--- config.mk ---
export PLATFORM = ihp-sg13g2
export DESIGN_NAME = fifo_wr_ctrl
export DESIGN_NICKNAME = d
export VERILOG_FILES = /design/src/rtl/fifo_wr_ctrl.sv
export SDC_FILE = /design/constraint.sdc
export NUM_CORES = 1
export LEC_CHECK = 0
export BUFFER_PORTS_ARGS = -buffer_cell sg13g2_buf_2
export CORE_UTILIZATION = 42
export CTS_CLUSTER_DIAMETER = 60
export DETAILED_ROUTE_END_ITERATION = 10
export GPL_ROUTABILITY_DRIVEN = 0
export PLACE_DENSITY_LB_ADDON = 0.25
export SYNTH_ARGS = -nofsm -noshare
export SYNTH_HDL_FRONTEND = slang
export SYNTH_SLANG_ARGS = --single-unit
--- constraint.sdc ---
create_clock -name clk_i -period 2.2 [get_ports clk_i]
set_clock_uncertainty 0.1 [all_clocks]
set_input_delay 0 -clock clk_i [delete_from_list [all_inputs] [get_ports clk_i]]
set_output_delay 0 -clock clk_i [all_outputs]
set_load 0.02 [all_outputs]
--- src/rtl/fifo_wr_ctrl.sv ---
// Write-side pointer controller of the dual-clock FIFO: owns the binary/Gray
// write pointers, synchronizes the read Gray pointer in, and derives fill
// level plus full/almost-full from the write side's view.
module fifo_wr_ctrl #(
  parameter int AWIDTH          = 4,
  parameter int ALMOST_FULL_VAL = 2**AWIDTH-2
) (
  input  logic              clk_i,
  input  logic              srst_i,
  input  logic              wrreq_i,
  input  logic [AWIDTH:0]   rd_pntr_gray_i,
  output logic              wr_en_o,
  output logic [AWIDTH-1:0] wr_addr_o,
  output logic [AWIDTH:0]   wr_pntr_gray_o,
  output logic [AWIDTH:0]   usedw_o,
  output logic              full_o,
  output logic              almost_full_o
);

  localparam int PW = AWIDTH + 1;
  localparam logic [AWIDTH:0] DEPTH  = PW'(2**AWIDTH);
  localparam logic [AWIDTH:0] AF_LVL = PW'(ALMOST_FULL_VAL);

  logic [AWIDTH:0] wr_bin, wr_bin_next;
  logic [AWIDTH:0] sync1, sync2;

  // full-width Gray->binary, MSB included, so pointer wrap is handled
  function automatic logic [AWIDTH:0] gray2bin(input logic [AWIDTH:0] g);
    logic [AWIDTH:0] b;
    b[AWIDTH] = g[AWIDTH];
    for (int i = AWIDTH-1; i >= 0; i--) b[i] = b[i+1] ^ g[i];
    return b;
  endfunction

  // accept decode and next pointer; the only input-to-output comb path
  always_comb begin
    wr_en_o     = wrreq_i & ~full_o & ~srst_i;
    wr_bin_next = wr_bin + {{AWIDTH{1'b0}}, wr_en_o};
  end

  assign wr_addr_o = wr_bin[AWIDTH-1:0];

  // pointers, two-flop synchronizer and registered fill level
  always_ff @(posedge clk_i) begin
    if (srst_i) begin
      wr_bin         <= '0;
      wr_pntr_gray_o <= '0;
      sync1          <= '0;
      sync2          <= '0;
      usedw_o        <= '0;
    end else begin
      wr_bin         <= wr_bin_next;
      wr_pntr_gray_o <= wr_bin_next ^ (wr_bin_next >> 1);
      sync1          <= rd_pntr_gray_i;
      sync2          <= sync1;
      // sync1 here is what sync2 holds after this edge, so usedw_o tracks sync2
      usedw_o        <= wr_bin_next - gray2bin(sync1);
    end
  end

  // flags are pure decodes of the registered fill level
  always_comb begin
    full_o        = (usedw_o == DEPTH);
    almost_full_o = (usedw_o >= AF_LVL);
  end

  // fill level always equals write pointer minus the second-stage read pointer
  a_usedw_sync2: assert property (@(posedge clk_i)
    usedw_o == wr_bin - gray2bin(sync2));

  // outgoing Gray pointer never moves more than one bit per clock
  a_gray_step: assert property (@(posedge clk_i)
    !srst_i && !$past(srst_i) |-> $countones(wr_pntr_gray_o ^ $past(wr_pntr_gray_o)) <= 1);

endmodule

# Word-level counts from Yosys, hierarchy flattened
# Index checks and enable logic that the tools add are counted.
[totals]
register_bits = 20
latchBits = 0
ram_bits = 0
romBits = 0
inputBits = 8
wordCells = 17
mem_count = 0
[op_classes]
addsub = 2
multipliers = 0
n_div = 0
n_lt_le_gt_ge = 1
eq_ne = 1
shift = 0
mux = 0
bitwise_logic = 9
reduce_logical = 0
[ops]
columns = ["cell", "count"]
rows = [
  ["$add 5x1->5", 1],
  ["$eq 5x5->1 const B", 1],
  ["$ge 5x4->1 const B", 1],
  ["$sub 5x5->5", 1],
  ["$xor 5x4->5", 1],
  ["$xor 1x1->1", 4],
  ["$and 1x1->1", 2],
  ["$not 1->1", 2],
]

# Logic depth before layout (Yosys ltp)
# Gate-level depths: netlist of run 1.
[logic_depth]
ltp_word = 6
depth_mapped = 9

# Worst setup path before layout of run 1
# No wires, ideal clock.
[synth_path]
kind = "register to register"
startpoint = "register sync1[4]"
endpoint = "register usedw_o[4]"
arrival_time_ns = 1.344
path_slack_ns = 0.639
stages_incl_launch_ff = 8
synth_period_minus_slack_ns = 1.561
cell_sequence = "dfrbpq_1 -> xnor2_1 -> xnor2_1 -> a221oi_1 -> nand4_1 -> a221oi_1 -> or3_1 -> and3_1"
[synth_via]
elab_chain_len = 5
[synth_lines]
columns = ["item", "line", "text"]
rows = [
  ["start, declared", "25", "logic [AWIDTH:0] sync1, sync2;"],
  ["start signal, assigned", "54", "sync1 <= rd_pntr_gray_i;"],
  ["$xor 1x1->1 (4 in series)", "31", "for (int i = AWIDTH-1; i >= 0; i--) b[i] = b[i+1] ^ g[i];"],
  ["$sub 5x5->5 *", "57", "usedw_o <= wr_bin_next - gray2bin(sync1);"],
  ["end signal, assigned", "57", ""],
  ["end, declared", "15", "output logic [AWIDTH:0] usedw_o,"],
]
# Mark *: on every way between the ends. The rest lies on a longest branch, timed or not.
# A chain may end at the register's enable or synchronous reset.

# Worst setup path in the final report of run 1
# Same ends and word-level chain as after synthesis.

==> impl_metrics.ini, run 1 <==
[status]
status = finished, final reports clean

[yosys]
ys_types = 24
yosys.area.top_type = dfrbpq_1
yosys.cell_count.top_type = dfrbpq_1
ys_seq_elements = 19
syn_inst = 121
synthTopCellsByArea = dfrbpq_1, xnor2_1, nor2_1
syn_avg_cell_area_um2 = 16.5
ys_top_cells_by_count = dfrbpq_1, xnor2_1, nor2_1
synth_top_area_share_pct = 46.7
syn-cell-area_um2 = 1990
ys_seq_area_share_pct = 46.7
ys.flop_type = dfrbpq_1
yosysWarnings = 1

[placement]
io_buffers = 24
dp.cells = 161
place_hpwl_mm = 2.60

[route]
route.vias.total = 897
drt_iter0_markers = 64
ant_nets = 0
wire_per_inst_um = 19.3
wl_metal2_mm = 1.98
dr_wl_metal3_mm = 1.19
drc = 0
post_drt_via_cell_ratio = 5.18
firstDrtPassIters = 4
wl_metal4_um = 141
wirelength_mm = 3.34

[timing]
drv_fanout = 0
finalSetupViolCount = 0
post-route-period-util_pct = 83.5
finalSetupTns_ns = 0
rsz0062_at_grt = false
slew_violations = 0
hold_ws_ns = 0.0886
tightest_slew_ns = 0.327
max_freq_mhz = 544
hold_violations = 0
relSlewSlack_pct = 87.0
period_needed_ns = 1.84

[setup_path]
critPathKind = flip-flop to flip-flop
r2r-end = usedw_o[4]
reg2reg_slack_ns = 0.36
max_stage_delay_ns = 0.25
cp-end-kind = flip-flop
cp.required_ns = 2.17
slowest_stage = xnor2_1
reg2reg_depth = 7
crit_fanout = 6
crit_path_start_kind = flip-flop
r2r_start = sync1[4]
crit_arrival_ns = 1.81
cpLargestDelayFamily = simple AND/OR/NAND/NOR gates
path_buf_inv = 0
crit_chain = xnor2_1 -> xnor2_1 -> a221oi_1 -> nand4_1 -> a221oi_1 -> or3_1 -> and3_1

[global_route]
grt_overflow = 0
grt_pass1_wl_mm = 5.34
grt_util_all_layers_pct = 4.64
grt_max_degree = 9
antenna_found_initial = 0
first_global_vias = 886

[cells_and_area]
multi_input_area_um2 = 973
seq_area_um2 = 931
fillers = 254
drive_gt1_share_pct = 18.5
area_delta_synth_final_pct = 23.9
diodes = 0
stdcell_count = 173
fin_nets = 182
utilization_pct = 56.0

[clocking]
clockBufferDepth = 2
root_buffer = buf_2
cts-htree-levels = 2
cts_tree = done
cts_num_sinks = 19
hold_buffers = 6
clk_pin_slew_ns = 0.06
cts_buffers = 5
cts_setup_buffers = 0
ctsResizeCount = 0
clkLatencyLatePin_ns = 0.19

[die]
dieArea_um2 = 10800
core_um2 = 4410
n_tap_cell = 0
rows = 17
die_w_um = 104
io_pins = 25
start_util_pct = 45.2
die_h_um = 104

[worst_hold_path]
min_path_cells = 5
holdCritStartpoint = wrreq_i
worstHoldEndpoint = wr_bin[3]
hold_class = primary input to flip-flop

[power_and_ir_drop]
power_mw = 0.776
power_switching_mw = 0.162
combPwrFrac_pct = 19.1
p_int_mw = 0.613
ir_drop_mv = 2.04
p_seq_share_pct = 65.7
p_per_area_nw_per_um2 = 314
switching_share_pct = 20.9
p_leak_nw = 132
p_clk_share_pct = 15.1

[job]
drv_cap = 0
==> area by class of cell <==
class                   instances  share of cell area (%)
multi-input cells              89                    39.4
inverters                       5                    1.10
clock buffers                   5                    1.84
flip-flops and latches         19                    37.7
repair buffers                 35                    14.2
tie cells                      19                    5.58
clock inverters                 1                   0.220
==> state kept, by name, indices dropped and copies added (netlist names) <==
signal / cells
sync1: 5
usedw_o: 5
wr_pntr_gray_o: 5
wr_bin: 4
==> layout by cell type, fill, tap and decap left out, types with 6 or more instances in the layout <==
| cell | netlist | layout |
|---|---|---|
| dlygate4sd3_1 | 0 | 6 |
| buf_2 | 3 | 29 |
| dfrbpq_1 | 19 | 19 |
| nor2b_1 | 6 | 6 |
| nand2_1 | 9 | 9 |
| inv_1 | 5 | 6 |
| tiehi | 1 | 19 |
| nor2_1 | 16 | 16 |
| xnor2_1 | 17 | 17 |
==> power by group through the flow <==
stage	Clock, mW	Combinational [mW]	Sequential, mW
after detailed placement	0	0.142	0.517
after global routing	0.135	0.163	0.512
after global placement	0	0.138	0.516
final	0.117	0.148	0.510
after CTS	0.122	0.149	0.510
after floorplan	0	0.0917	0.526
==> kinds of logic after synthesis <==
logic type	synth area share [%]
muxes	6.64
other	0.364
buffers and inverters	4.19
AOI/OAI and AO/OA	5.18
and+or+nand+nor	21.7
DFF	46.7
xor gates and xnor gates	15.3
==> metal layers <==
metal | track usage, % | up-vias | part of all wire (%)
Metal5 | 0 | - | 0.84
Metal4 | 0 | 3 | 4.2
Metal2 | 14.0 | 372 | 59
Metal3 | 5.69 | 29 | 36
Metal1 | - | 493 | -
==> worst max-delay path by stage <==
stage	endpoint	cells after the start	slack [ns]	from
final	usedw_o[4]	7	0.36	sync1[4]
after detailed placement	usedw_o[4]	7	0.39	sync1[4]
after CTS	usedw_o[4]	7	0.36	sync1[4]
after floorplan	usedw_o[4]	7	0.64	sync1[4]
after global placement	usedw_o[4]	8	0.47	usedw_o[3]
after global routing	usedw_o[4]	7	0.24	sync1[4]
==> worst reg2reg max path: stages (launching register included) <==
cell      delay, ns
dfrbpq_1       0.23
xnor2_1        0.24
xnor2_1        0.25
a221oi_1       0.22
nand4_1        0.25
a221oi_1       0.18
or3_1          0.14
and3_1         0.11
==> through the flow <==
stage / worst slack [ns] / instance area [µm²]
floorplan: 0.639 / 2120
global placement: 0.472 / 2320
detailed placement: 0.391 / 2320
CTS: 0.363 / 2470
global route: 0.239 / 2470
finish: 0.363 / 2470
(Power assumes the default switching activity.)
==> run 2: changes to the inputs <==
- clock period: 2.2 -> 1.9 ns (I/O delays scaled with it)
==> run 2 against run 1 <==
Against the previous run:
- sequential share of layout area decreased by 0.33 points
- routed wire length decreased by 1.2%
- clock-buffer cell count unchanged
- design area increased by 0.88%
- critical path depth increased by 1
- first-iteration DRC count increased by 9.4%
- power increased by 17%
- die area unchanged
- critical path type unchanged
==> impl_metrics.ini, run 2 (synthesis results as in run 1) <==
[global_route]
grt_max_degree = 9
antenna_found_initial = 0
grt_util_all_layers_pct = 4.34
first_global_vias = 871
grt_overflow = 0
grt_pass1_wl_mm = 4.98

[clocking]
clk_pin_slew_ns = 0.06
cts-htree-levels = 2
clockBufferDepth = 2
clkLatencyLatePin_ns = 0.20
root_buffer = buf_2
cts_tree = done
cts_buffers = 5
cts_num_sinks = 19
ctsResizeCount = 0

[die]
start_util_pct = 45.2
die_h_um = 104
n_tap_cell = 0
die_w_um = 104
io_pins = 25
rows = 17
dieArea_um2 = 10800
core_um2 = 4410

[setup_path]
crit_path_start_kind = flip-flop
crit_arrival_ns = 1.72
crit_start = usedw_o[2]
reg2reg_depth = 8
cp-end-kind = flip-flop
r2r_start = usedw_o[2]
r2r-end = usedw_o[4]
crit_fanout = 8
cp.required_ns = 1.87
critPathKind = flip-flop to flip-flop
reg2reg_slack_ns = 0.15
critPathCapture = usedw_o[4]

[power_and_ir_drop]
p_per_area_nw_per_um2 = 364
p_leak_nw = 133
power_mw = 0.907
ir_drop_mv = 1.89

[route]
wire_per_inst_um = 18.8
post_drt_via_cell_ratio = 4.99
wirelength_mm = 3.30
firstDrtPassIters = 4
ant_nets = 0
route.vias.total = 879
drc = 0
drt_iter0_markers = 70

[timing]
drv_fanout = 0
period_needed_ns = 1.75
relSlewSlack_pct = 86.1
hold_violations = 0
slew_violations = 0
max_freq_mhz = 572
tightest_slew_ns = 0.348
post-route-period-util_pct = 91.9
setup_slack_ns = 0.153
finalSetupViolCount = 0

[cells_and_area]
area_delta_synth_final_pct = 25.0
stdcell_count = 176
layout_common_cells = buf_2, dfrbpq_1, tiehi
reg_top3 = sync1 (5), usedw_o (5), wr_pntr_gray_o (5)
fin_nets = 185
drive_gt1_share_pct = 18.2
utilization_pct = 56.5
fillers = 245
diodes = 0
final_common_cell = buf_2

[status]
status = finished, final reports clean

[placement]
place_hpwl_mm = 2.48
post-place-ws_ns = 0.168
io_buffers = 24
dp.cells = 162

[worst_hold_path]
hold_class = primary input to flip-flop

[job]
drv_cap = 0
==> run 2: worst min path at each step <==
stage | from | endpoint | cells after the start
finish | wrreq_i | wr_bin[3] | 5
global route | wrreq_i | wr_bin[3] | 5
CTS | wrreq_i | wr_bin[3] | 5
detailed placement | rd_pntr_gray_i[4] | sync1[4] | 2
global placement | rd_pntr_gray_i[0] | sync1[0] | 2
floorplan | rd_pntr_gray_i[0] | sync1[0] | 1
==> run 2: area by class of cell <==
| type | instances | area (µm²) | share of cell area, % |
|---|---|---|---|
| Clock buffer | 5 | 45.4 | 1.82 |
| Clock inverter | 1 | 5.44 | 0.218 |
| Inverter | 5 | 27.2 | 1.09 |
| Multi-Input combinational cell | 89 | 973 | 39.0 |
| Sequential cell | 19 | 931 | 37.3 |
| Tie cell | 19 | 138 | 5.53 |
| Timing Repair Buffer | 38 | 374 | 15.0 |
==> run 2: worst max-delay path, cell delays in order, from the launching register on <==
cell and delay (ns):
dfrbpq_1 0.20, nor4_1 0.21, a21oi_1 0.20, buf_1 0.18, nand3_1 0.07, nand4_1 0.21, a221oi_1 0.20, or3_1 0.15
and3_1 0.11
==> run 2: repair_timing <==
action | 4_1_cts | 5_1_grt
hold buffers | 6 | 0
endpoints found under the hold margin | 9 | 0
setup endpoints to repair | 0 | 1
setup buffers | 0 | 2
==> run 2: per-layer routing <==
layer | GRT usage, % | wire length, µm | vias to the layer above
Metal5 | 0 | 0 | -
Metal1 | - | - | 503
Metal4 | 0 | 5 | 0
Metal3 | 5.96 | 1210 | 2
Metal2 | 12.2 | 2090 | 374
==> run 2: per-stage QoR <==
stage                     hold WS (ns)  TNS [ns]  area [µm²]
after global routing             0.117   -0.0166        2490
after detailed placement        0.0550         0        2330
final                            0.102         0        2490
after floorplan               -0.00987         0        2120
after global placement          0.0527         0        2330
after CTS                       0.0924         0        2480
==> run 2: where the power goes <==
part,internal (mW),switching (mW)
Sequential,0.576,0.0142
Clock,0.0539,0.0838
Combinational,0.0849,0.0939
==> run 3: changes to the inputs <==
- CORE_AREA: unset -> 18 18 81 84
- CORE_UTILIZATION: 42 -> unset
- DIE_AREA: unset -> 0 0 99 102
==> run 3 against run 2 <==
Against the previous run:
- fmax fell by 0.25%
- clock power hardly changed
- sequential share of layout area grew 0.14 points
- non-clock buffer count shrank 2
- routed wire length decreased by 3.8%
- flip-flop and latch count unchanged
- power decreased by 0.38%
- hold slack gained 0.018 ns
- combinational power shrank 2%
- worst setup slack got worse by 0.0043 ns
- register-to-register slack about the same
- via count is 0.11% lower
- critical path type unchanged
- largest power group unchanged
==> impl_metrics.ini, run 3 (synthesis results as in run 1) <==
[setup_path]
crit_arrival_ns = 1.72
critPathKind = flip-flop to flip-flop
crit_chain = nor4_1 -> a21oi_2 -> buf_1 -> nand3_1 -> nand4_1 -> a221oi_1 -> or3_1 -> and3_1
reg2reg_depth = 8
path_buf_inv = 1
cp.required_ns = 1.87
crit_start = usedw_o[3]
crit_path_start_kind = flip-flop
max_stage_delay_ns = 0.26
reg2reg_slack_ns = 0.15
slowest_stage = nor4_1
r2r_start = usedw_o[3]
cp-end-kind = flip-flop
r2r-end = usedw_o[4]
cpLargestDelayFamily = simple AND/OR/NAND/NOR gates
crit_fanout = 8

[global_route]
grt_util_all_layers_pct = 4.81
grt_pass1_wl_mm = 5.26
antenna_found_initial = 0
first_global_vias = 890
grt_max_degree = 9
grt_overflow = 0

[timing]
tightest_slew_ns = 0.331
slew_violations = 0
finalSetupViolCount = 0
hold_violations = 0
post-route-period-util_pct = 92.2
max_freq_mhz = 571
rsz0062_at_grt = false
drv_fanout = 0
finalSetupTns_ns = 0
period_needed_ns = 1.75
setup_slack_ns = 0.149
relSlewSlack_pct = 86.8

[cells_and_area]
layout_common_cells = buf_2, dfrbpq_1, tiehi
fillers = 222
final_common_cell = buf_2
seq_area_um2 = 931
diodes = 0
area_delta_synth_final_pct = 24.6
reg_top3 = sync1 (5), usedw_o (5), wr_pntr_gray_o (5)
final_area_um2 = 2480
drive_gt1_share_pct = 19.0
utilization_pct = 61.9
multi_input_area_um2 = 978
fin_nets = 183

[clocking]
cts-htree-levels = 2
cts_buffers = 5
cts_setup_buffers = 0
cts_num_sinks = 19
clk_pin_slew_ns = 0.05
cts_tree = done
clkLatencyLatePin_ns = 0.19
root_buffer = buf_2
clockBufferDepth = 2

[route]
route.vias.total = 878
wl_metal4_um = 113
wire_per_inst_um = 18.2
drc = 0
post_drt_via_cell_ratio = 5.05
wl_metal2_mm = 1.88
dr_wl_metal3_mm = 1.19
drt_iter0_markers = 48
ant_nets = 0
wirelength_mm = 3.17
firstDrtPassIters = 4

[status]
status = finished, final reports clean

[power_and_ir_drop]
ir_drop_mv = 2.36
p_leak_nw = 106
p_per_area_nw_per_um2 = 364

[placement]
io_buffers = 24
place_hpwl_mm = 2.56
place_area_um2 = 2330
post-place-ws_ns = 0.193

[die]
start_util_pct = 49.7
n_tap_cell = 0
rows = 17
core_um2 = 4010
dieArea_um2 = 10100
die_h_um = 102
die_w_um = 99
io_pins = 25

[job]
drv_cap = 0

[worst_hold_path]
hold_class = primary input to flip-flop
worstHoldEndpoint = wr_bin[3]
min_path_cells = 5
holdCritStartpoint = wrreq_i
run 3: changes by cell type in the layout (fill, tap and decap cells not counted):
cell / previous run / this run
buf_1: 8 / 6
a21oi_1: 2 / 1
a21oi_2: 0 / 1
run 3: worst max-delay path by stage:
stage | to | slack, ns | cells after the start
6_report | usedw_o[4] | 0.15 | 8
3_5_place_dp | usedw_o[4] | 0.19 | 8
5_1_grt | usedw_o[4] | 0.01 | 8
2_1_floorplan | usedw_o[4] | 0.34 | 7
4_1_cts | usedw_o[4] | 0.16 | 8
3_3_place_gp | usedw_o[4] | 0.25 | 8
run 3: routing by layer:
| metal | GRT usage (%) | part of all wire (%) | vias to the layer above |
|---|---|---|---|
| Metal1 | - | - | 499 |
| Metal2 | 12.9 | 59 | 359 |
| Metal3 | 6.73 | 37 | 20 |
| Metal4 | 0.235 | 3.6 | 0 |
| Metal5 | 0 | 0 | - |
run 3: power by group:
group	internal, mW	switching, mW
Combinational	0.0820	0.0926
Sequential	0.576	0.0145
Clock	0.0539	0.0843
run 3: final cells by class:
type                       count  share of cell area [%]
multi-input combinational     89                    39.4
sequential                    19                    37.5
clock inverter                 1                   0.219
timing repair buffer          36                    14.5
clock buffer                   5                    1.83
tie                           19                    5.55
inverter                       5                    1.10
run 3: per-stage QoR:
stage / hold WS (ns) / instances / total power, mW
floorplan: -0.00987 / 139 / 0.715
global placement: 0.0531 / 162 / 0.760
detailed placement: 0.0557 / 162 / 0.765
CTS: 0.0869 / 174 / 0.908
global route: 0.149 / 174 / 0.944
finish: 0.120 / 174 / 0.903
run 3: tightest hold or removal path: stages:
cell      delay [ns]
buf_2           0.06
nand2b_1        0.07
nor4_1          0.10
xnor2_1         0.10
nor2_1          0.04
run 3: what timing repair did:
action,CTS,global route
setup endpoints to repair,0,1
hold endpoints to repair,10,0
hold buffers,6,0
resized for setup,0,1
